[config.mk]
export PLATFORM = ihp-sg13g2
export DESIGN_NAME = rggen_axi4lite_bridge_flat
export DESIGN_NICKNAME = d
export VERILOG_FILES = /design/src/rtl/rggen_rtl_pkg.sv /design/src/rtl/rggen_axi4lite_if.sv /design/src/rtl/rggen_axi4lite_rw_arbiter.sv /design/src/rtl/rggen_axi4lite_bridge.sv /design/src/flat_wrapper.sv
export SDC_FILE = /design/constraint.sdc
export NUM_CORES = 1
export LEC_CHECK = 0
export ABC_CLOCK_PERIOD_IN_PS = 1200
export BUFFER_PORTS_ARGS = -buffer_cell sg13g2_buf_2
export CAP_MARGIN = 20
export CORE_AREA = 18 18 147 150
export CTS_BUF_LIST = sg13g2_buf_8 sg13g2_buf_16
export DETAILED_ROUTE_END_ITERATION = 12
export DIE_AREA = 0 0 165 168
export PLACE_DENSITY_LB_ADDON = 0.25
export SETUP_SLACK_MARGIN = 0.5
export SYNTH_ARGS = -nofsm -noshare
export SYNTH_HDL_FRONTEND = slang
export SYNTH_SLANG_ARGS = --single-unit
[constraint.sdc]
create_clock -name i_clk -period 1.2 [get_ports i_clk]
set_clock_uncertainty 0.1 [all_clocks]
set_input_delay 0 -clock i_clk [delete_from_list [all_inputs] [get_ports i_clk]]
set_output_delay 0 -clock i_clk [all_outputs]
set_load 0.05 [all_outputs]
[src/rtl/rggen_rtl_pkg.sv]
// Shared types for the rggen AXI4-Lite bridge.
//   rggen_status               : 2-bit register-bus response status
//   rggen_axi4lite_bridge_state : bridge FSM states
package rggen_rtl_pkg;

  typedef enum logic [1:0] {
    RGGEN_OKAY         = 2'd0,
    RGGEN_EXOKAY       = 2'd1,
    RGGEN_SLAVE_ERROR  = 2'd2,
    RGGEN_DECODE_ERROR = 2'd3
  } rggen_status;

  typedef enum logic [1:0] {
    IDLE           = 2'd0,
    BUS_ACCESS     = 2'd1,
    WRITE_RESPONSE = 2'd2,
    READ_RESPONSE  = 2'd3
  } rggen_axi4lite_bridge_state;

endpackage

[src/rtl/rggen_axi4lite_if.sv]
// AXI4-Lite channel bundle.
//   master : drives AW/W/AR valid+payload and B/R ready
//   slave  : drives AW/W/AR ready and B/R valid+payload
interface rggen_axi4lite_if #(
  parameter int unsigned ADDRESS_WIDTH = 16,
  parameter int unsigned BUS_WIDTH     = 32
);

  logic                       awvalid;
  logic                       awready;
  logic [ADDRESS_WIDTH-1:0]   awaddr;
  logic [2:0]                 awprot;
  logic                       wvalid;
  logic                       wready;
  logic [BUS_WIDTH-1:0]       wdata;
  logic [BUS_WIDTH/8-1:0]     wstrb;
  logic                       bvalid;
  logic                       bready;
  logic [1:0]                 bresp;
  logic                       arvalid;
  logic                       arready;
  logic [ADDRESS_WIDTH-1:0]   araddr;
  logic [2:0]                 arprot;
  logic                       rvalid;
  logic                       rready;
  logic [1:0]                 rresp;
  logic [BUS_WIDTH-1:0]       rdata;

  modport master (
    output awvalid, awaddr, awprot, input awready,
    output wvalid, wdata, wstrb, input wready,
    input  bvalid, bresp, output bready,
    output arvalid, araddr, arprot, input arready,
    input  rvalid, rresp, rdata, output rready
  );

  modport slave (
    input  awvalid, awaddr, awprot, output awready,
    input  wvalid, wdata, wstrb, output wready,
    output bvalid, bresp, input bready,
    input  arvalid, araddr, arprot, output arready,
    output rvalid, rresp, rdata, input rready
  );

endinterface

[src/rtl/rggen_axi4lite_rw_arbiter.sv]
// Read/write grant arbiter with a toggling priority flag.
//   i_clk, i_rst        : clock, synchronous active-high reset
//   i_write_request     : AW and W both valid
//   i_read_request      : AR valid
//   i_grant_enable      : bridge can accept a new access this cycle
//   o_write_grant/o_read_grant : one-hot or zero grant (combinational)
module rggen_axi4lite_rw_arbiter (
  input  logic i_clk,
  input  logic i_rst,
  input  logic i_write_request,
  input  logic i_read_request,
  input  logic i_grant_enable,
  output logic o_write_grant,
  output logic o_read_grant
);

  logic r_write_first;
  logic w_contended;

  assign w_contended = i_grant_enable & i_write_request & i_read_request;

  // Priority flag only matters, and only flips, when both sides compete.
  always_ff @(posedge i_clk) begin
    if (i_rst) begin
      r_write_first <= 1'b1;
    end else if (w_contended) begin
      r_write_first <= ~r_write_first;
    end
  end

  always_comb begin
    o_write_grant = 1'b0;
    o_read_grant  = 1'b0;
    if (w_contended) begin
      o_write_grant = r_write_first;
      o_read_grant  = ~r_write_first;
    end else if (i_grant_enable) begin
      o_write_grant = i_write_request;
      o_read_grant  = i_read_request;
    end
  end

endmodule

[src/rtl/rggen_axi4lite_bridge.sv]
// AXI4-Lite slave to rggen register-bus bridge, one outstanding access.
//   i_clk, i_rst      : clock, synchronous active-high reset
//   axi4lite_if       : AXI4-Lite slave side
//   o_bus_*           : register access request (valid/write/address/data/strobe)
//   i_bus_ready       : access complete; i_bus_status / i_bus_read_data captured
module rggen_axi4lite_bridge
  import rggen_rtl_pkg::*;
#(
  parameter int unsigned ADDRESS_WIDTH = 16,
  parameter int unsigned BUS_WIDTH     = 32
)(
  input  logic                     i_clk,
  input  logic                     i_rst,
  rggen_axi4lite_if.slave          axi4lite_if,
  output logic                     o_bus_valid,
  output logic                     o_bus_write,
  output logic [ADDRESS_WIDTH-1:0] o_bus_address,
  output logic [BUS_WIDTH-1:0]     o_bus_write_data,
  output logic [BUS_WIDTH/8-1:0]   o_bus_strobe,
  input  logic                     i_bus_ready,
  input  logic [1:0]               i_bus_status,
  input  logic [BUS_WIDTH-1:0]     i_bus_read_data
);

  localparam int unsigned STROBE_WIDTH = BUS_WIDTH / 8;
  localparam int unsigned ADDR_LSB     = $clog2(STROBE_WIDTH);
  localparam logic [ADDRESS_WIDTH-1:0] ADDR_MASK =
    ~ADDRESS_WIDTH'((1 << ADDR_LSB) - 1);

  rggen_axi4lite_bridge_state r_state;
  rggen_axi4lite_bridge_state w_next_state;

  logic                     r_bus_write;
  logic [ADDRESS_WIDTH-1:0] r_bus_address;
  logic [BUS_WIDTH-1:0]     r_bus_write_data;
  logic [STROBE_WIDTH-1:0]  r_bus_strobe;
  rggen_status              r_status;
  logic [BUS_WIDTH-1:0]     r_read_data;

  logic w_write_request;
  logic w_read_request;
  logic w_grant_enable;
  logic w_write_grant;
  logic w_read_grant;
  logic w_unused_prot;

  assign w_unused_prot = ^{axi4lite_if.awprot, axi4lite_if.arprot};

  // A write needs AW and W together; grants are withheld during reset.
  assign w_write_request = axi4lite_if.awvalid & axi4lite_if.wvalid;
  assign w_read_request  = axi4lite_if.arvalid;
  assign w_grant_enable  = (r_state == IDLE) & ~i_rst;

  rggen_axi4lite_rw_arbiter u_arbiter (
    .i_clk           (i_clk),
    .i_rst           (i_rst),
    .i_write_request (w_write_request),
    .i_read_request  (w_read_request),
    .i_grant_enable  (w_grant_enable),
    .o_write_grant   (w_write_grant),
    .o_read_grant    (w_read_grant)
  );

  // State register.
  always_ff @(posedge i_clk) begin
    if (i_rst) begin
      r_state <= IDLE;
    end else begin
      r_state <= w_next_state;
    end
  end

  // Next-state logic.
  always_comb begin
    w_next_state = r_state;
    case (r_state)
      IDLE: begin
        if (w_write_grant || w_read_grant) begin
          w_next_state = BUS_ACCESS;
        end
      end
      BUS_ACCESS: begin
        if (i_bus_ready) begin
          w_next_state = r_bus_write ? WRITE_RESPONSE : READ_RESPONSE;
        end
      end
      WRITE_RESPONSE: begin
        if (axi4lite_if.bready) begin
          w_next_state = IDLE;
        end
      end
      READ_RESPONSE: begin
        if (axi4lite_if.rready) begin
          w_next_state = IDLE;
        end
      end
      default: w_next_state = IDLE;
    endcase
  end

  // Request capture at grant; status/read data capture at bus completion.
  always_ff @(posedge i_clk) begin
    if (i_rst) begin
      r_bus_write      <= 1'b0;
      r_bus_address    <= '0;
      r_bus_write_data <= '0;
      r_bus_strobe     <= '0;
      r_status         <= RGGEN_OKAY;
      r_read_data      <= '0;
    end else begin
      if (w_write_grant) begin
        r_bus_write      <= 1'b1;
        r_bus_address    <= axi4lite_if.awaddr & ADDR_MASK;
        r_bus_write_data <= axi4lite_if.wdata;
        r_bus_strobe     <= axi4lite_if.wstrb;
      end else if (w_read_grant) begin
        r_bus_write      <= 1'b0;
        r_bus_address    <= axi4lite_if.araddr & ADDR_MASK;
        r_bus_write_data <= '0;
        r_bus_strobe     <= '1;
      end
      if ((r_state == BUS_ACCESS) && i_bus_ready) begin
        r_status <= rggen_status'(i_bus_status);
        if (!r_bus_write) begin
          r_read_data <= i_bus_read_data;
        end
      end
    end
  end

  // Valids decode the registered state only; readys are the IDLE grants.
  assign o_bus_valid      = (r_state == BUS_ACCESS);
  assign o_bus_write      = r_bus_write;
  assign o_bus_address    = r_bus_address;
  assign o_bus_write_data = r_bus_write_data;
  assign o_bus_strobe     = r_bus_strobe;

  assign axi4lite_if.awready = w_write_grant;
  assign axi4lite_if.wready  = w_write_grant;
  assign axi4lite_if.arready = w_read_grant;
  assign axi4lite_if.bvalid  = (r_state == WRITE_RESPONSE);
  assign axi4lite_if.bresp   = r_status;
  assign axi4lite_if.rvalid  = (r_state == READ_RESPONSE);
  assign axi4lite_if.rresp   = r_status;
  assign axi4lite_if.rdata   = r_read_data;

endmodule
[src/flat_wrapper.sv]
// flat-port wrapper written by rule: the top's interface ports become plain ports
module rggen_axi4lite_bridge_flat import rggen_rtl_pkg::*;
#(
  parameter int unsigned ADDRESS_WIDTH = 16,
  parameter int unsigned BUS_WIDTH     = 32
)
  (i_clk, i_rst, o_bus_valid, o_bus_write, o_bus_address, o_bus_write_data, o_bus_strobe, i_bus_ready, i_bus_status, i_bus_read_data, axi4lite_if_awvalid, axi4lite_if_awaddr, axi4lite_if_awprot, axi4lite_if_awready, axi4lite_if_wvalid, axi4lite_if_wdata, axi4lite_if_wstrb, axi4lite_if_wready, axi4lite_if_bvalid, axi4lite_if_bresp, axi4lite_if_bready, axi4lite_if_arvalid, axi4lite_if_araddr, axi4lite_if_arprot, axi4lite_if_arready, axi4lite_if_rvalid, axi4lite_if_rresp, axi4lite_if_rdata, axi4lite_if_rready);
  rggen_axi4lite_if #(.ADDRESS_WIDTH(ADDRESS_WIDTH), .BUS_WIDTH(BUS_WIDTH)) axi4lite_if_i ();
  input  logic i_clk;
  input  logic i_rst;
  output logic o_bus_valid;
  output logic o_bus_write;
  output logic [ADDRESS_WIDTH-1:0] o_bus_address;
  output logic [BUS_WIDTH-1:0] o_bus_write_data;
  output logic [BUS_WIDTH/8-1:0] o_bus_strobe;
  input  logic i_bus_ready;
  input  logic [1:0] i_bus_status;
  input  logic [BUS_WIDTH-1:0] i_bus_read_data;
  input wire logic [$bits(axi4lite_if_i.awvalid)-1:0] axi4lite_if_awvalid;
  input wire logic [$bits(axi4lite_if_i.awaddr)-1:0] axi4lite_if_awaddr;
  input wire logic [$bits(axi4lite_if_i.awprot)-1:0] axi4lite_if_awprot;
  output wire logic [$bits(axi4lite_if_i.awready)-1:0] axi4lite_if_awready;
  input wire logic [$bits(axi4lite_if_i.wvalid)-1:0] axi4lite_if_wvalid;
  input wire logic [$bits(axi4lite_if_i.wdata)-1:0] axi4lite_if_wdata;
  input wire logic [$bits(axi4lite_if_i.wstrb)-1:0] axi4lite_if_wstrb;
  output wire logic [$bits(axi4lite_if_i.wready)-1:0] axi4lite_if_wready;
  output wire logic [$bits(axi4lite_if_i.bvalid)-1:0] axi4lite_if_bvalid;
  output wire logic [$bits(axi4lite_if_i.bresp)-1:0] axi4lite_if_bresp;
  input wire logic [$bits(axi4lite_if_i.bready)-1:0] axi4lite_if_bready;
  input wire logic [$bits(axi4lite_if_i.arvalid)-1:0] axi4lite_if_arvalid;
  input wire logic [$bits(axi4lite_if_i.araddr)-1:0] axi4lite_if_araddr;
  input wire logic [$bits(axi4lite_if_i.arprot)-1:0] axi4lite_if_arprot;
  output wire logic [$bits(axi4lite_if_i.arready)-1:0] axi4lite_if_arready;
  output wire logic [$bits(axi4lite_if_i.rvalid)-1:0] axi4lite_if_rvalid;
  output wire logic [$bits(axi4lite_if_i.rresp)-1:0] axi4lite_if_rresp;
  output wire logic [$bits(axi4lite_if_i.rdata)-1:0] axi4lite_if_rdata;
  input wire logic [$bits(axi4lite_if_i.rready)-1:0] axi4lite_if_rready;
  assign axi4lite_if_i.awvalid = axi4lite_if_awvalid;
  assign axi4lite_if_i.awaddr = axi4lite_if_awaddr;
  assign axi4lite_if_i.awprot = axi4lite_if_awprot;
  assign axi4lite_if_awready = axi4lite_if_i.awready;
  assign axi4lite_if_i.wvalid = axi4lite_if_wvalid;
  assign axi4lite_if_i.wdata = axi4lite_if_wdata;
  assign axi4lite_if_i.wstrb = axi4lite_if_wstrb;
  assign axi4lite_if_wready = axi4lite_if_i.wready;
  assign axi4lite_if_bvalid = axi4lite_if_i.bvalid;
  assign axi4lite_if_bresp = axi4lite_if_i.bresp;
  assign axi4lite_if_i.bready = axi4lite_if_bready;
  assign axi4lite_if_i.arvalid = axi4lite_if_arvalid;
  assign axi4lite_if_i.araddr = axi4lite_if_araddr;
  assign axi4lite_if_i.arprot = axi4lite_if_arprot;
  assign axi4lite_if_arready = axi4lite_if_i.arready;
  assign axi4lite_if_rvalid = axi4lite_if_i.rvalid;
  assign axi4lite_if_rresp = axi4lite_if_i.rresp;
  assign axi4lite_if_rdata = axi4lite_if_i.rdata;
  assign axi4lite_if_i.rready = axi4lite_if_rready;
  rggen_axi4lite_bridge #(.ADDRESS_WIDTH(ADDRESS_WIDTH), .BUS_WIDTH(BUS_WIDTH)) u_core (.i_clk(i_clk), .i_rst(i_rst), .axi4lite_if(axi4lite_if_i), .o_bus_valid(o_bus_valid), .o_bus_write(o_bus_write), .o_bus_address(o_bus_address), .o_bus_write_data(o_bus_write_data), .o_bus_strobe(o_bus_strobe), .i_bus_ready(i_bus_ready), .i_bus_status(i_bus_status), .i_bus_read_data(i_bus_read_data));
endmodule
Word level (Yosys, flattened, before mapping):

Index checks and enable logic that the tools add are counted.
Widths: inputs -> output; s select.

* register bits after elaboration: 88

* mux-type cells: 18
* reduce and logical (&&, ||, !) cells: 6
* bitwise logic cells: 7
* equal/unequal tests: 7

Operators with widths (number)
* $mux 32: 2
* $mux 16: 2
* $mux 2: 4
* $mux 4: 2
* $pmux 2 s4: 1
* $mux 1: 7
* $ne 2x1->1 const B: 3
* $and 1x1->1: 4
* $eq 2x2->1 const B: 2
* $reduce_and 4->1: 1
* $not 1->1: 3
* $eq 2x1->1 const B: 1
* $logic_not 2->1: 1
* $ne 2x2->1 const B: 1
* $reduce_and 2->1: 1
* $reduce_bool 2->1: 1
* $logic_and 1x1->1: 1
* $logic_or 1x1->1: 1

Logic depth before layout (Yosys ltp):

Gate-level depths: netlist of run 1.

* depth in word-level cells: 8
* mapped depth: 9

Hierarchy:

A second synthesis of run 1 with hierarchy kept.

* cell total of the unflattened synthesis: 422
* area, all modules: 7744.5 um^2

Modules (own cells, without submodules)
* rggen_axi4lite_bridge: cells each 411, area an instance 7604.8 um^2, seq. area each 4262.0 um^2, times used 1
* rggen_axi4lite_rw_arbiter: cells each 11, area an instance 139.7 um^2, seq. area each 49.0 um^2, times used 1

Worst setup path after synthesis of run 1:

No wires, ideal clock.

* kind: reg-to-reg
* from: register u_core.r_state[1]
* to: register u_core.r_bus_write_data[24], in the netlist u_core.o_bus_write_data[24]
* stages on the path, launching flop included: 8
* arrival: 0.909 ns
* setup time: 0.124 ns
* data required time: 0.976 ns
* setup slack: 0.068 ns
* buffers on the path: 2
* cell sequence: dfrbpq_1 -> nor3_2 -> nand3_1 -> buf_4 -> inv_4 -> buf_2 -> a22oi_1 -> nor2_1

* longest elaborated chain between the ends: 6
* elaborated cells on any way between the ends: 10
* classes of those cells: 5 x mux; 3 x bitwise; 2 x reduce/logical

RTL lines
* start: declaration: RTL line rggen_axi4lite_bridge.sv:30 `rggen_axi4lite_bridge_state r_state;`
* start signal: assignment: RTL line rggen_axi4lite_bridge.sv:69 `r_state <= w_next_state;`
* $logic_not 2->1 *: RTL line rggen_axi4lite_bridge.sv:52 `assign w_grant_enable = (r_state == IDLE) & ~i_rst;`
* $and 1x1->1 *: RTL line rggen_axi4lite_bridge.sv:52
* $and 1x1->1 (2 in a row): RTL line rggen_axi4lite_rw_arbiter.sv:20 `assign w_contended = i_grant_enable & i_write_request & i_read_request;`
* $mux 1 *: RTL line rggen_axi4lite_rw_arbiter.sv:34 `if (w_contended) begin`
* net axi4lite_if_awready: RTL line flat_wrapper.sv:22 `output wire logic [$bits(axi4lite_if_i.awready)-1:0] axi4lite_if_awready;`
* $mux 32 or $reduce_bool 2->1 (tied branches)
* end signal: assignment: RTL line rggen_axi4lite_bridge.sv:114 `r_bus_write_data <= axi4lite_if.wdata;`
* end: declaration: RTL line rggen_axi4lite_bridge.sv:35 `logic [BUS_WIDTH-1:0] r_bus_write_data;`

Mark *: on every way through the listed nets, which the timed path passes. The rest lies on a longest branch.
A chain may end at the register's enable or synchronous reset.

Worst setup path in the final report of run 1:

* from: register u_core.r_state[0]
* to: register u_core.r_bus_write_data[15], in the netlist u_core.o_bus_write_data[15]

* longest elaborated chain between the ends: 6
* elaborated cells on any way between the ends: 10
* classes of those cells: 5 x mux; 3 x bitwise; 2 x reduce/logical

RTL lines (RTL line)
* $logic_not 2->1 *: rggen_axi4lite_bridge.sv:52
* $and 1x1->1 *: rggen_axi4lite_bridge.sv:52
* $and 1x1->1 (2 in a row): rggen_axi4lite_rw_arbiter.sv:20
* $mux 1: rggen_axi4lite_rw_arbiter.sv:34
* $mux 32 or $reduce_bool 2->1 (tied branches)

Mark *: on every way between the ends. The rest lies on a longest branch, timed or not.

==> out/results.tsv, run 1 <==
stage	metric	value	unit
floorplan	area inside the core boundary	16500	um2
detailed_routing	Starting DRT DRC Count	707	
synth	number of distinct library cells after synthesis	25	
outcome	violations in the final reports	hold timing, fanout limit, setup timing	
grt	grt Metal3 use	16.6	%
detailed_routing	DR WL/cell	39.0	um
placement	pre-CTS setup slack	-23.9	ps
floorplan	Die ar.	27700	um2
sta	Final setup viols	78	
cts	CTS HTree Levels	4	
layout	number of diodes	0	
synth	Synth Instances	376	
layout	most common cell after layout, fill and taps aside	buf_8	
floorplan	Starting Density	41.5	%
layout	Area growth syn-to-layout	131	%
min_path	class of the tightest hold or removal check	in -> reg	
layout	post-route insts no fill	912	
cts	number of buffers inserted by hold repair at cts	107	
flow_run	count of max-cap constraint violations	0	
sta	post-route worst setup slack	-196	ps
sta	unrepaired setup endpoints after global routing	yes	
cts	number of clock sinks seen by CTS	88	
floorplan	Horiz. Die Dim	165	um
setup_path	kind of end point of the critical path	flip-flop	
grt	Metal4 usage	1.93	%
power_and_ir_drop	leakage power figure	312	nW
sta	Worst Hold Slack	-8.71	ps
detailed_routing	average vias per placed instance	6.15	
setup_path	endpoint required time on the critical path	1250	ps
layout	commonest cells after routing, fill and taps aside	118 x buf_8, 116 x buf_2, 107 x dlygate4sd3_1, 89 x buf_1, 88 x tiehi	
sta	min cycle time layout	1400	ps
layout	Net count, final	1015	
grt	aggregate global routing overflow	0	
sta	final period utilization	116	%
cts	worst skew pair latency	300	ps
power_and_ir_drop	clock share of power	34.5	%
detailed_routing	detailed-routing iteration count for the pre-antenna-repair pass	5	
synth	synthesis-stage register bit count	88	
floorplan	Placement Rows	34	
cts	number of buffers created by CTS	17	
sta	max-fanout violation count	1	
grt	aggregate global-route resource usage	13.5	%
grt	number of global-route vias before repair	4892	
placement	Placed Cells	679	
detailed_routing	overall via count from detail_route	5611	
cts	TritonCTS clock tree	built	
layout	Register Area	4470	um2
synth	netlist area before placement	6850	um2
power_and_ir_drop	switching power as a share of total power	21.9	%
placement	count of buffers inserted at the top-level ports	198	
sta	count of final hold-check violations	3	
setup_path	worst setup path class	reg -> reg	
grt	antenna violations before repair	0	
power_and_ir_drop	design internal power	7.12	mW
floorplan	die height	168	um
placement	RePlAce Congestion	0.538	
synth	Yosys warning count	1	
power_and_ir_drop	net switching power	2.00	mW
power_and_ir_drop	Seq pwr share	46.6	%
placement	half-perimeter wire length after detailed placement	14000	um
outcome	status	finished with violations	
power_and_ir_drop	Worst IR Drop VDD	5.77	mV
floorplan	I/O pin total	211	
power_and_ir_drop	relative contribution of combinational cells to total power	18.8	%
setup_path	largest fanout of any net on the critical path	6	
synth	mean post-synth cell area	18.2	um2
synth	part of the Yosys area used for sequential elements	62.9	%
detailed_routing	post-detailed-route DRC marker count	0	
detailed_routing	post-route ant nets	0	
layout	# fillers	234	
power_and_ir_drop	power density over cell area	577	nW/um2
cts	Clock Pin Slew Worst Setup and Hold Paths	30	ps
sta	worst slew margin relative to its limit	90.1	%
setup_path	CP Data Arrival Time	1440	ps
grt	maximum number of pins on one net before global-route repair	17	
detailed_routing	overall routed net length	35600	um
sta	upper clock frequency limit	716	MHz
power_and_ir_drop	final total power	9.13	mW
sta	Sum Neg Setup Slack	-5660	ps
grt	most crowded layer after global routing	Metal2	
floorplan	tapcell count	0	
cts	Longest Clk Path Bufs	2	
sta	max-slew violation total from the final report	0	
sta	transition time of the tightest slew-check pin	249	ps
setup_path	CP Launch Type	flip-flop	
layout	area of combinational cells with multiple inputs	2670	um2
cts	Root Buffer Master	buf_8	
grt	wire length of the first global-routing pass	40600	um
grt	grt Metal2 use	37.9	%
layout	share of layout cells above drive strength 1	53.0	%
==> per-layer routing <==
metal   wire [um]  vias up
Metal5          0        -
Metal4       5270        0
Metal1          -     2329
Metal3      12200      542
Metal2      18100     2740
==> synth_stat cells (all sizes together) <==
cell type	n	share of area, %
dfrbpq	88	63
mux2	2	0.53
a22oi	46	7.3
tielo	1	0.11
xor2	1	0.21
and2	2	0.26
inv	2	0.24
tiehi	1	0.11
nand3b	1	0.19
a221oi	1	0.21
a21oi	50	6.6
nor2	45	4.8
nand2	66	7.0
nor2b	6	0.79
or2	1	0.13
nor3	5	0.77
nand3	16	2.1
nand2b	4	0.53
buf	38	5.2
==> cell families after synthesis <==
group / Yosys count / share of synthesized area [%]
simple gates: 146 / 16.6
compound gates: 97 / 14.1
flops: 88 / 62.9
buf+inv: 40 / 5.43
mux: 2 / 0.530
other cells: 2 / 0.212
xor+xnor: 1 / 0.212
==> metrics by stage <==
stage / util, % / instance area (um2)
detailed placement: 57.7 / 9540
global route: 95.7 / 15800
global placement: 57.7 / 9540
CTS: 89.3 / 14800
finish: 95.7 / 15800
floorplan: - / 7880
==> registers in the layout (all words and copies together) (netlist names) <==
signal / count
u_core.o_bus_address: 14
u_core.o_bus_strobe: 4
u_core.r_state: 2
u_core.o_bus_write: 1
u_core.axi4lite_if.rdata: 32
u_core.u_arbiter.r_write_first: 1
u_core.o_bus_write_data: 32
u_core.axi4lite_if.bresp: 2
==> final cells by class <==
class / count / share of cell area (%)
inverter: 2 / 0.149
timing repair buffer: 454 / 45.4
multi-input combinational: 246 / 16.9
sequential: 88 / 28.2
clock inverter: 15 / 0.516
clock buffer: 17 / 4.73
tie: 90 / 4.13
==> repair_timing <==
action	4_1_cts	5_1_grt
gates resized for setup	390	82
pin swaps	75	63
setup buffers	33	61
endpoints found under the hold margin	88	3
endpoints found under the setup margin	181	180
gates cloned	0	0
==> power by group through the flow <==
stage / combinational (mW) / sequential (mW) / clock (mW)
final: 1.72 / 4.26 / 3.15
after global routing: 1.78 / 4.26 / 3.26
after global placement: 0.771 / 4.21 / 0
after floorplan: 0.332 / 4.41 / 0
after detailed placement: 0.779 / 4.22 / 0
after CTS: 1.37 / 4.24 / 3.05
==> critical path: stages (launching register included) <==
cell      delay, ps
dfrbpq_2        200
nor3_2          120
nand3_1         130
buf_4           120
inv_8            40
buf_16           70
buf_8            70
buf_16           70
buf_8            70
a22oi_1         100
nor2_1          150
==> final timing paths <==
path | slack [ps] | endpoint | cells past startpoint | startpoint
worst max-delay path | -200 | u_core.o_bus_write_data[15]$_SDFFE_PP0P_ | 10 | u_core.r_state[0]$_SDFFE_PP0P_
worst min-delay path | -9 | u_core.axi4lite_if.rdata[15]$_SDFFE_PP0P_ | 3 | i_rst
worst max register to register | -200 | u_core.o_bus_write_data[15]$_SDFFE_PP0P_ | 10 | u_core.r_state[0]$_SDFFE_PP0P_
worst min register to register | 220 | u_core.o_bus_strobe[1]$_SDFFE_PP0P_ | 2 | u_core.o_bus_strobe[1]$_SDFFE_PP0P_
Power figures use the tool's default switching activity.
==> run 2, diff against run 1 <==
--- a/config.mk
+++ b/config.mk
@@ -5,13 +5,14 @@
 export SDC_FILE = /design/constraint.sdc
 export NUM_CORES = 1
 export LEC_CHECK = 0
+export ABC_AREA = 1
 export ABC_CLOCK_PERIOD_IN_PS = 1200
 export BUFFER_PORTS_ARGS = -buffer_cell sg13g2_buf_2
 export CAP_MARGIN = 20
-export CORE_AREA = 18 18 147 150
+export CORE_AREA = 18 18 148 151
 export CTS_BUF_LIST = sg13g2_buf_8 sg13g2_buf_16
 export DETAILED_ROUTE_END_ITERATION = 12
-export DIE_AREA = 0 0 165 168
+export DIE_AREA = 0 0 166 169
 export PLACE_DENSITY_LB_ADDON = 0.25
 export SETUP_SLACK_MARGIN = 0.5
 export SYNTH_ARGS = -nofsm -noshare
==> out/results.tsv, run 2 <==
stage	metric	value	unit
detailed_routing	Starting DRT DRC Count	569	
setup_path	largest fanout of any net on the critical path	8	
sta	Sum Neg Setup Slack	-900	ps
setup_path	CP Launch Type	flip-flop	
setup_path	launching point of the worst reg2reg path	u_core.r_state[0]$_SDFFE_PP0P_	
cts	number of buffers created by CTS	17	
setup_path	count of cells along the worst register-to-register path	9	
power_and_ir_drop	net switching power	2.66	mW
floorplan	Placement Rows	34	
setup_path	worst reg2reg endpoint	u_core.axi4lite_if.rdata[22]$_SDFFE_PP0P_	
sta	Worst Hold Slack	-96.4	ps
synth	leading area contributor after synthesis	dfrbpq_1	
power_and_ir_drop	Seq pwr share	43.2	%
sta	post-route worst setup slack	-90.8	ps
synth	largest cells by area after synthesis	dfrbpq_1 61%, nor2_1 6.4%, a21oi_1 5.6%	
grt	aggregate global routing overflow	0	
power_and_ir_drop	leakage power figure	316	nW
floorplan	die height	169	um
sta	unrepaired setup endpoints after global routing	yes	
detailed_routing	overall routed net length	32200	um
power_and_ir_drop	Worst IR Drop VDD	11.4	mV
layout	Register Area	4470	um2
synth	mean post-synth cell area	16.6	um2
sta	count of final hold-check violations	1	
grt	wire length of the first global-routing pass	38800	um
setup_path	ordered list of cells on the worst path	buf_2, inv_4, nor3_2, nand2b_1, buf_4, buf_8, buf_4, o21ai_1, a21oi_1	
floorplan	I/O pin total	211	
layout	commonest cells after routing, fill and taps aside	121 x buf_2, 106 x buf_8, 101 x dlygate4sd3_1, 88 x tiehi, 87 x dfrbpq_2	
cts	number of buffers inserted by hold repair at cts	101	
grt	antenna violations before repair	0	
sta	final period utilization	108	%
sta	max-slew violation total from the final report	0	
cts	TritonCTS clock tree	built	
flow_run	count of max-cap constraint violations	0	
cts	Longest Clk Path Bufs	2	
layout	Area growth syn-to-layout	119	%
setup_path	endpoint required time on the critical path	1270	ps
synth	part of the Yosys area used for sequential elements	60.7	%
setup_path	termination of the worst setup path	u_core.axi4lite_if.rdata[22]$_SDFFE_PP0P_	
layout	# fillers	326	
layout	most common cell after layout, fill and taps aside	buf_2	
grt	maximum number of pins on one net before global-route repair	17	
cts	CTS HTree Levels	4	
setup_path	cell type with the highest occurrence count on the critical path	buf_4	
cts	number of clock sinks seen by CTS	88	
grt	aggregate global-route resource usage	12.5	%
detailed_routing	DR WL/cell	33.9	um
placement	count of buffers inserted at the top-level ports	198	
floorplan	tapcell count	0	
floorplan	Starting Density	42.7	%
detailed_routing	overall via count from detail_route	5495	
placement	RePlAce Congestion	0.575	
outcome	status	finished with violations	
layout	number of diodes	0	
layout	Net count, final	1053	
synth	Yosys warning count	1	
floorplan	Die ar.	28100	um2
detailed_routing	detailed-routing iteration count for the pre-antenna-repair pass	5	
synth	portion of synthesized cell area occupied by the leading cell type	60.7	%
setup_path	crit path from	u_core.r_state[0]$_SDFFE_PP0P_	
outcome	violations in the final reports	hold timing, fanout limit, setup timing	
detailed_routing	sum of routed wire segments on Metal2	18000	um
detailed_routing	Metal3 routed wirelength	11300	um
detailed_routing	post-detailed-route DRC marker count	0	
grt	number of global-route vias before repair	4918	
placement	half-perimeter wire length after detailed placement	14500	um
synth	netlist area before placement	7110	um2
detailed_routing	average vias per placed instance	5.78	
setup_path	Worst path slowest cell	dfrbpq_2	
setup_path	CP Data Arrival Time	1360	ps
synth	synthesis-stage register bit count	88	
placement	pre-CTS setup slack	2.05	ps
cts	Clock Pin Slew Worst Setup and Hold Paths	30	ps
sta	Final setup viols	35	
min_path	class of the tightest hold or removal check	in -> reg	
layout	area of combinational cells with multiple inputs	2530	um2
cts	Root Buffer Master	buf_8	
sta	max-fanout violation count	1	
layout	post-route cell area	15500	um2
synth	Synth Instances	429	
setup_path	kind of end point of the critical path	flip-flop	
power_and_ir_drop	switching power as a share of total power	25.0	%
detailed_routing	post-route ant nets	0	
floorplan	area inside the core boundary	16700	um2
setup_path	setup slack of the most critical reg-to-reg path	-90	ps
power_and_ir_drop	design internal power	7.95	mW
synth	number of distinct library cells after synthesis	20	
cts	worst skew pair latency	290	ps
power_and_ir_drop	power density over cell area	683	nW/um2
synth	most frequently used cell type in the post-synthesis netlist	dfrbpq_1	
sta	transition time of the tightest slew-check pin	211	ps
placement	total placed instance area	9740	um2
sta	worst slew margin relative to its limit	91.6	%
detailed_routing	total Metal4 wirelength after detailed routing	2850	um
sta	min cycle time layout	1290	ps
layout	share of layout cells above drive strength 1	45.9	%
synth	most used flip-flop cell after synthesis	dfrbpq_1	
synth	leading cell types by count after synthesis	88 x dfrbpq_1, 63 x nor2_1, 48 x inv_1	
setup_path	delay of the slowest cell on the worst path	220	ps
sta	upper clock frequency limit	775	MHz
power_and_ir_drop	clock share of power	29.1	%
floorplan	Horiz. Die Dim	166	um
power_and_ir_drop	relative contribution of combinational cells to total power	27.7	%
setup_path	worst setup path class	reg -> reg	
## run 2: cell count changes in the layout (fill, tap and decap cells not counted), moves of 14 or more
cell / delta
a21oi_1: +19
a21oi_2: -25
a22oi_1: -14
inv_1: +45
nand2_2: -37
o21ai_1: +39
## run 2: how the worst min path moves through the flow
stage	from	end	cells past startpoint
after floorplan	i_bus_status[0]	u_core.axi4lite_if.bresp[0]$_SDFFE_PP0P_	2
after global placement	i_bus_status[0]	u_core.axi4lite_if.bresp[0]$_SDFFE_PP0P_	3
after detailed placement	i_bus_status[1]	u_core.axi4lite_if.bresp[1]$_SDFFE_PP0P_	3
after CTS	axi4lite_if_bready	u_core.r_state[1]$_SDFFE_PP0P_	4
after global routing	axi4lite_if_bready	u_core.r_state[1]$_SDFFE_PP0P_	4
final	axi4lite_if_bready	u_core.r_state[1]$_SDFFE_PP0P_	4
## run 2: cell families after synthesis
kind of cell	Yosys count	share of synthesized area, %
and+or+nand+nor	141	16.1
AOI/OAI and AO/OA	115	15.5
DFF	88	60.7
buffers and inverters	83	7.58
other	2	0.204
## run 2: worst max-delay path: cells and delay by family, from the launching register on
| family | cells | cell delay (ps) |
|---|---|---|
| buffers and inverters | 5 | 430 |
| DFF | 1 | 220 |
| and+or+nand+nor | 2 | 170 |
| AOI/OAI and AO/OA | 2 | 250 |
## run 2: power groups by stage
stage	combinational [mW]	sequential (mW)	clock (mW)
3_3_place_gp	1.44	4.48	0
2_1_floorplan	0.618	4.89	0
5_1_grt	3.06	4.60	3.20
6_report	2.93	4.59	3.09
3_5_place_dp	1.47	4.48	0
4_1_cts	2.31	4.55	3.04
## run 2: layer usage
| layer | track usage (%) | share of wire (%) |
|---|---|---|
| Metal4 | 0.444 | 8.9 |
| Metal3 | 16.1 | 35 |
| Metal5 | 0 | 0.047 |
| Metal2 | 36.4 | 56 |
## run 2: repair_timing
item | 4_1_cts | 5_1_grt
setup buffers | 35 | 50
endpoints found under the setup margin | 181 | 181
pin swaps | 15 | 57
hold endpoints to repair | 88 | 1
gates resized for setup | 332 | 112
## run 2: cell type report
type                    instances  area share [%]
repair buffers                435            43.5
flip-flops and latches         88            28.8
multi-input cells             256            16.3
clock buffers                  17            4.82
tie cells                      90            4.20
inverters                      49            1.87
clock inverters                15           0.525
## run 2: per-stage QoR
stage / hold WS (ps) / instances / utilization, % / total power [mW]
final: -96.4 / 950 / 93.3 / 10.6
after global routing: -85.4 / 950 / 93.3 / 10.9
after CTS: -134 / 900 / 86.5 / 9.91
after detailed placement: 71.7 / 732 / 58.5 / 5.95
after global placement: 63.6 / 732 / 58.5 / 5.92
after floorplan: -0.527 / 517 / - / 5.51
==> run 3, diff against run 2 <==
--- a/config.mk
+++ b/config.mk
@@ -9,10 +9,13 @@
 export ABC_CLOCK_PERIOD_IN_PS = 1200
 export BUFFER_PORTS_ARGS = -buffer_cell sg13g2_buf_2
 export CAP_MARGIN = 20
-export CORE_AREA = 18 18 148 151
+export CELL_PAD_IN_SITES_DETAIL_PLACEMENT = 0
+export CELL_PAD_IN_SITES_GLOBAL_PLACEMENT = 1
+export CORE_AREA = 18 18 169 172
 export CTS_BUF_LIST = sg13g2_buf_8 sg13g2_buf_16
 export DETAILED_ROUTE_END_ITERATION = 12
-export DIE_AREA = 0 0 166 169
+export DIE_AREA = 0 0 187 190
+export GPL_ROUTABILITY_DRIVEN = 0
 export PLACE_DENSITY_LB_ADDON = 0.25
 export SETUP_SLACK_MARGIN = 0.5
 export SYNTH_ARGS = -nofsm -noshare
==> out/results.tsv, run 3 (synthesized netlist as in run 2, its figures left out) <==
stage	metric	value	unit
outcome	status	finished with violations	
outcome	violations in the final reports	hold timing, fanout limit, setup timing	
floorplan	Horiz. Die Dim	187	um
cts	number of clock sinks seen by CTS	88	
sta	upper clock frequency limit	785	MHz
detailed_routing	Starting DRT DRC Count	252	
power_and_ir_drop	Seq pwr share	44.0	%
floorplan	Placement Rows	40	
power_and_ir_drop	design internal power	7.98	mW
sta	final period utilization	106	%
flow_run	count of max-cap constraint violations	0	
sta	count of final hold-check violations	4	
layout	post-route insts no fill	944	
cts	Root Buffer Master	buf_8	
cts	CTS HTree Levels	4	
setup_path	CP Data Arrival Time	1350	ps
cts	number of buffers created by CTS	17	
grt	wire length of the first global-routing pass	34600	um
placement	Placed Cells	736	
grt	number of global-route vias before repair	4773	
detailed_routing	post-detailed-route DRC marker count	0	
floorplan	Die ar.	35500	um2
setup_path	CP Launch Type	flip-flop	
floorplan	Starting Density	31.2	%
sta	transition time of the tightest slew-check pin	218	ps
sta	worst slew margin relative to its limit	91.3	%
power_and_ir_drop	Worst IR Drop VDD	12.1	mV
grt	aggregate global routing overflow	0	
setup_path	kind of end point of the critical path	flip-flop	
power_and_ir_drop	switching power as a share of total power	22.9	%
floorplan	area inside the core boundary	22800	um2
cts	Clock Pin Slew Worst Setup and Hold Paths	30	ps
sta	min cycle time layout	1270	ps
layout	number of diodes	0	
grt	antenna violations before repair	0	
sta	unrepaired setup endpoints after global routing	yes	
detailed_routing	overall routed net length	24300	um
detailed_routing	DR WL/cell	25.7	um
floorplan	tapcell count	0	
placement	count of buffers inserted at the top-level ports	198	
layout	commonest cells after routing, fill and taps aside	119 x buf_2, 110 x buf_8, 101 x dlygate4sd3_1, 88 x tiehi, 86 x dfrbpq_2	
setup_path	worst setup path class	reg -> reg	
cts	TritonCTS clock tree	built	
layout	most common cell after layout, fill and taps aside	buf_2	
power_and_ir_drop	relative contribution of combinational cells to total power	27.2	%
min_path	class of the tightest hold or removal check	in -> reg	
detailed_routing	average vias per placed instance	4.90	
power_and_ir_drop	net switching power	2.38	mW
placement	half-perimeter wire length after detailed placement	15300	um
setup_path	largest fanout of any net on the critical path	3	
detailed_routing	post-route ant nets	0	
power_and_ir_drop	power density over cell area	664	nW/um2
detailed_routing	overall via count from detail_route	4626	
layout	Area growth syn-to-layout	120	%
cts	Longest Clk Path Bufs	2	
setup_path	endpoint required time on the critical path	1280	ps
power_and_ir_drop	clock share of power	28.8	%
layout	share of layout cells above drive strength 1	44.4	%
sta	Worst Hold Slack	-45.0	ps
floorplan	I/O pin total	211	
layout	Net count, final	1054	
cts	worst skew pair latency	290	ps
sta	max-fanout violation count	1	
sta	Final setup viols	24	
sta	post-route worst setup slack	-74.3	ps
detailed_routing	detailed-routing iteration count for the pre-antenna-repair pass	4	
sta	max-slew violation total from the final report	0	
grt	maximum number of pins on one net before global-route repair	17	
power_and_ir_drop	leakage power figure	654	nW
placement	pre-CTS setup slack	-13.6	ps
grt	aggregate global-route resource usage	8.71	%
floorplan	die height	190	um
[run 3: layout make-up]
class / instances / area, um2
clock buffers: 17 / 749
clock inverters: 8 / 43.5
fillers: 1028 / 7180
inverters: 49 / 288
multi-input cells: 256 / 2460
flip-flops and latches: 88 / 4470
tie cells: 90 / 653
repair buffers: 436 / 6950
[run 3: final timing paths]
check                                            startpoint                                         to  slack (ps)  depth (start not counted)
setup / recovery             u_core.r_state[1]$_SDFFE_PP0P_      u_core.o_bus_address[15]$_SDFFE_PP0P_         -70                         10
setup reg to reg             u_core.r_state[1]$_SDFFE_PP0P_      u_core.o_bus_address[15]$_SDFFE_PP0P_         -70                         10
hold / removal                           axi4lite_if_bready             u_core.r_state[1]$_SDFFE_PP0P_         -50                          5
hold reg to reg   u_core.axi4lite_if.rdata[10]$_SDFFE_PP0P_  u_core.axi4lite_if.rdata[10]$_SDFFE_PP0P_         200                          2
[run 3: timing repair]
item,in CTS,in global routing
hold buffers,98,3
setup buffers,50,32
resized for setup,378,53
pin swaps,22,28
endpoints found under the setup margin,181,181
endpoints found under the hold margin,88,3
[run 3: worst max-delay path: stages (launching register included)]
cell and delay (ps):
dfrbpq_2 190, nor3_2 150, nand3_1 170, buf_1 110, buf_1 70, buf_2 70
buf_2 70, buf_1 60, buf_2 80, nand2_1 30, a21oi_1 50
[run 3: power groups by stage]
stage	clock, mW	combinational (mW)	sequential [mW]
6_report	2.98	2.82	4.56
5_1_grt	3.14	2.98	4.58
4_1_cts	3.01	2.53	4.56
3_5_place_dp	0	1.49	4.48
3_3_place_gp	0	1.48	4.47
2_1_floorplan	0	0.618	4.89
[run 3: routing by layer]
layer	global-route usage (%)	wire, um	share of wire (%)
Metal5	0	3	0.012
Metal4	0	531	2.2
Metal3	12.7	9710	40
Metal2	23.2	14000	58
[run 3: stage by stage]
stage / power, mW / utilization (%) / cell area [um2] / TNS, ps
floorplan: 5.51 / - / 8010 / 0
global placement: 5.96 / 42.9 / 9790 / 0
detailed placement: 5.98 / 42.9 / 9790 / -39.3
CTS: 10.1 / 65.1 / 14800 / 0
global route: 10.7 / 68.5 / 15600 / -5380
finish: 10.4 / 68.5 / 15600 / -486
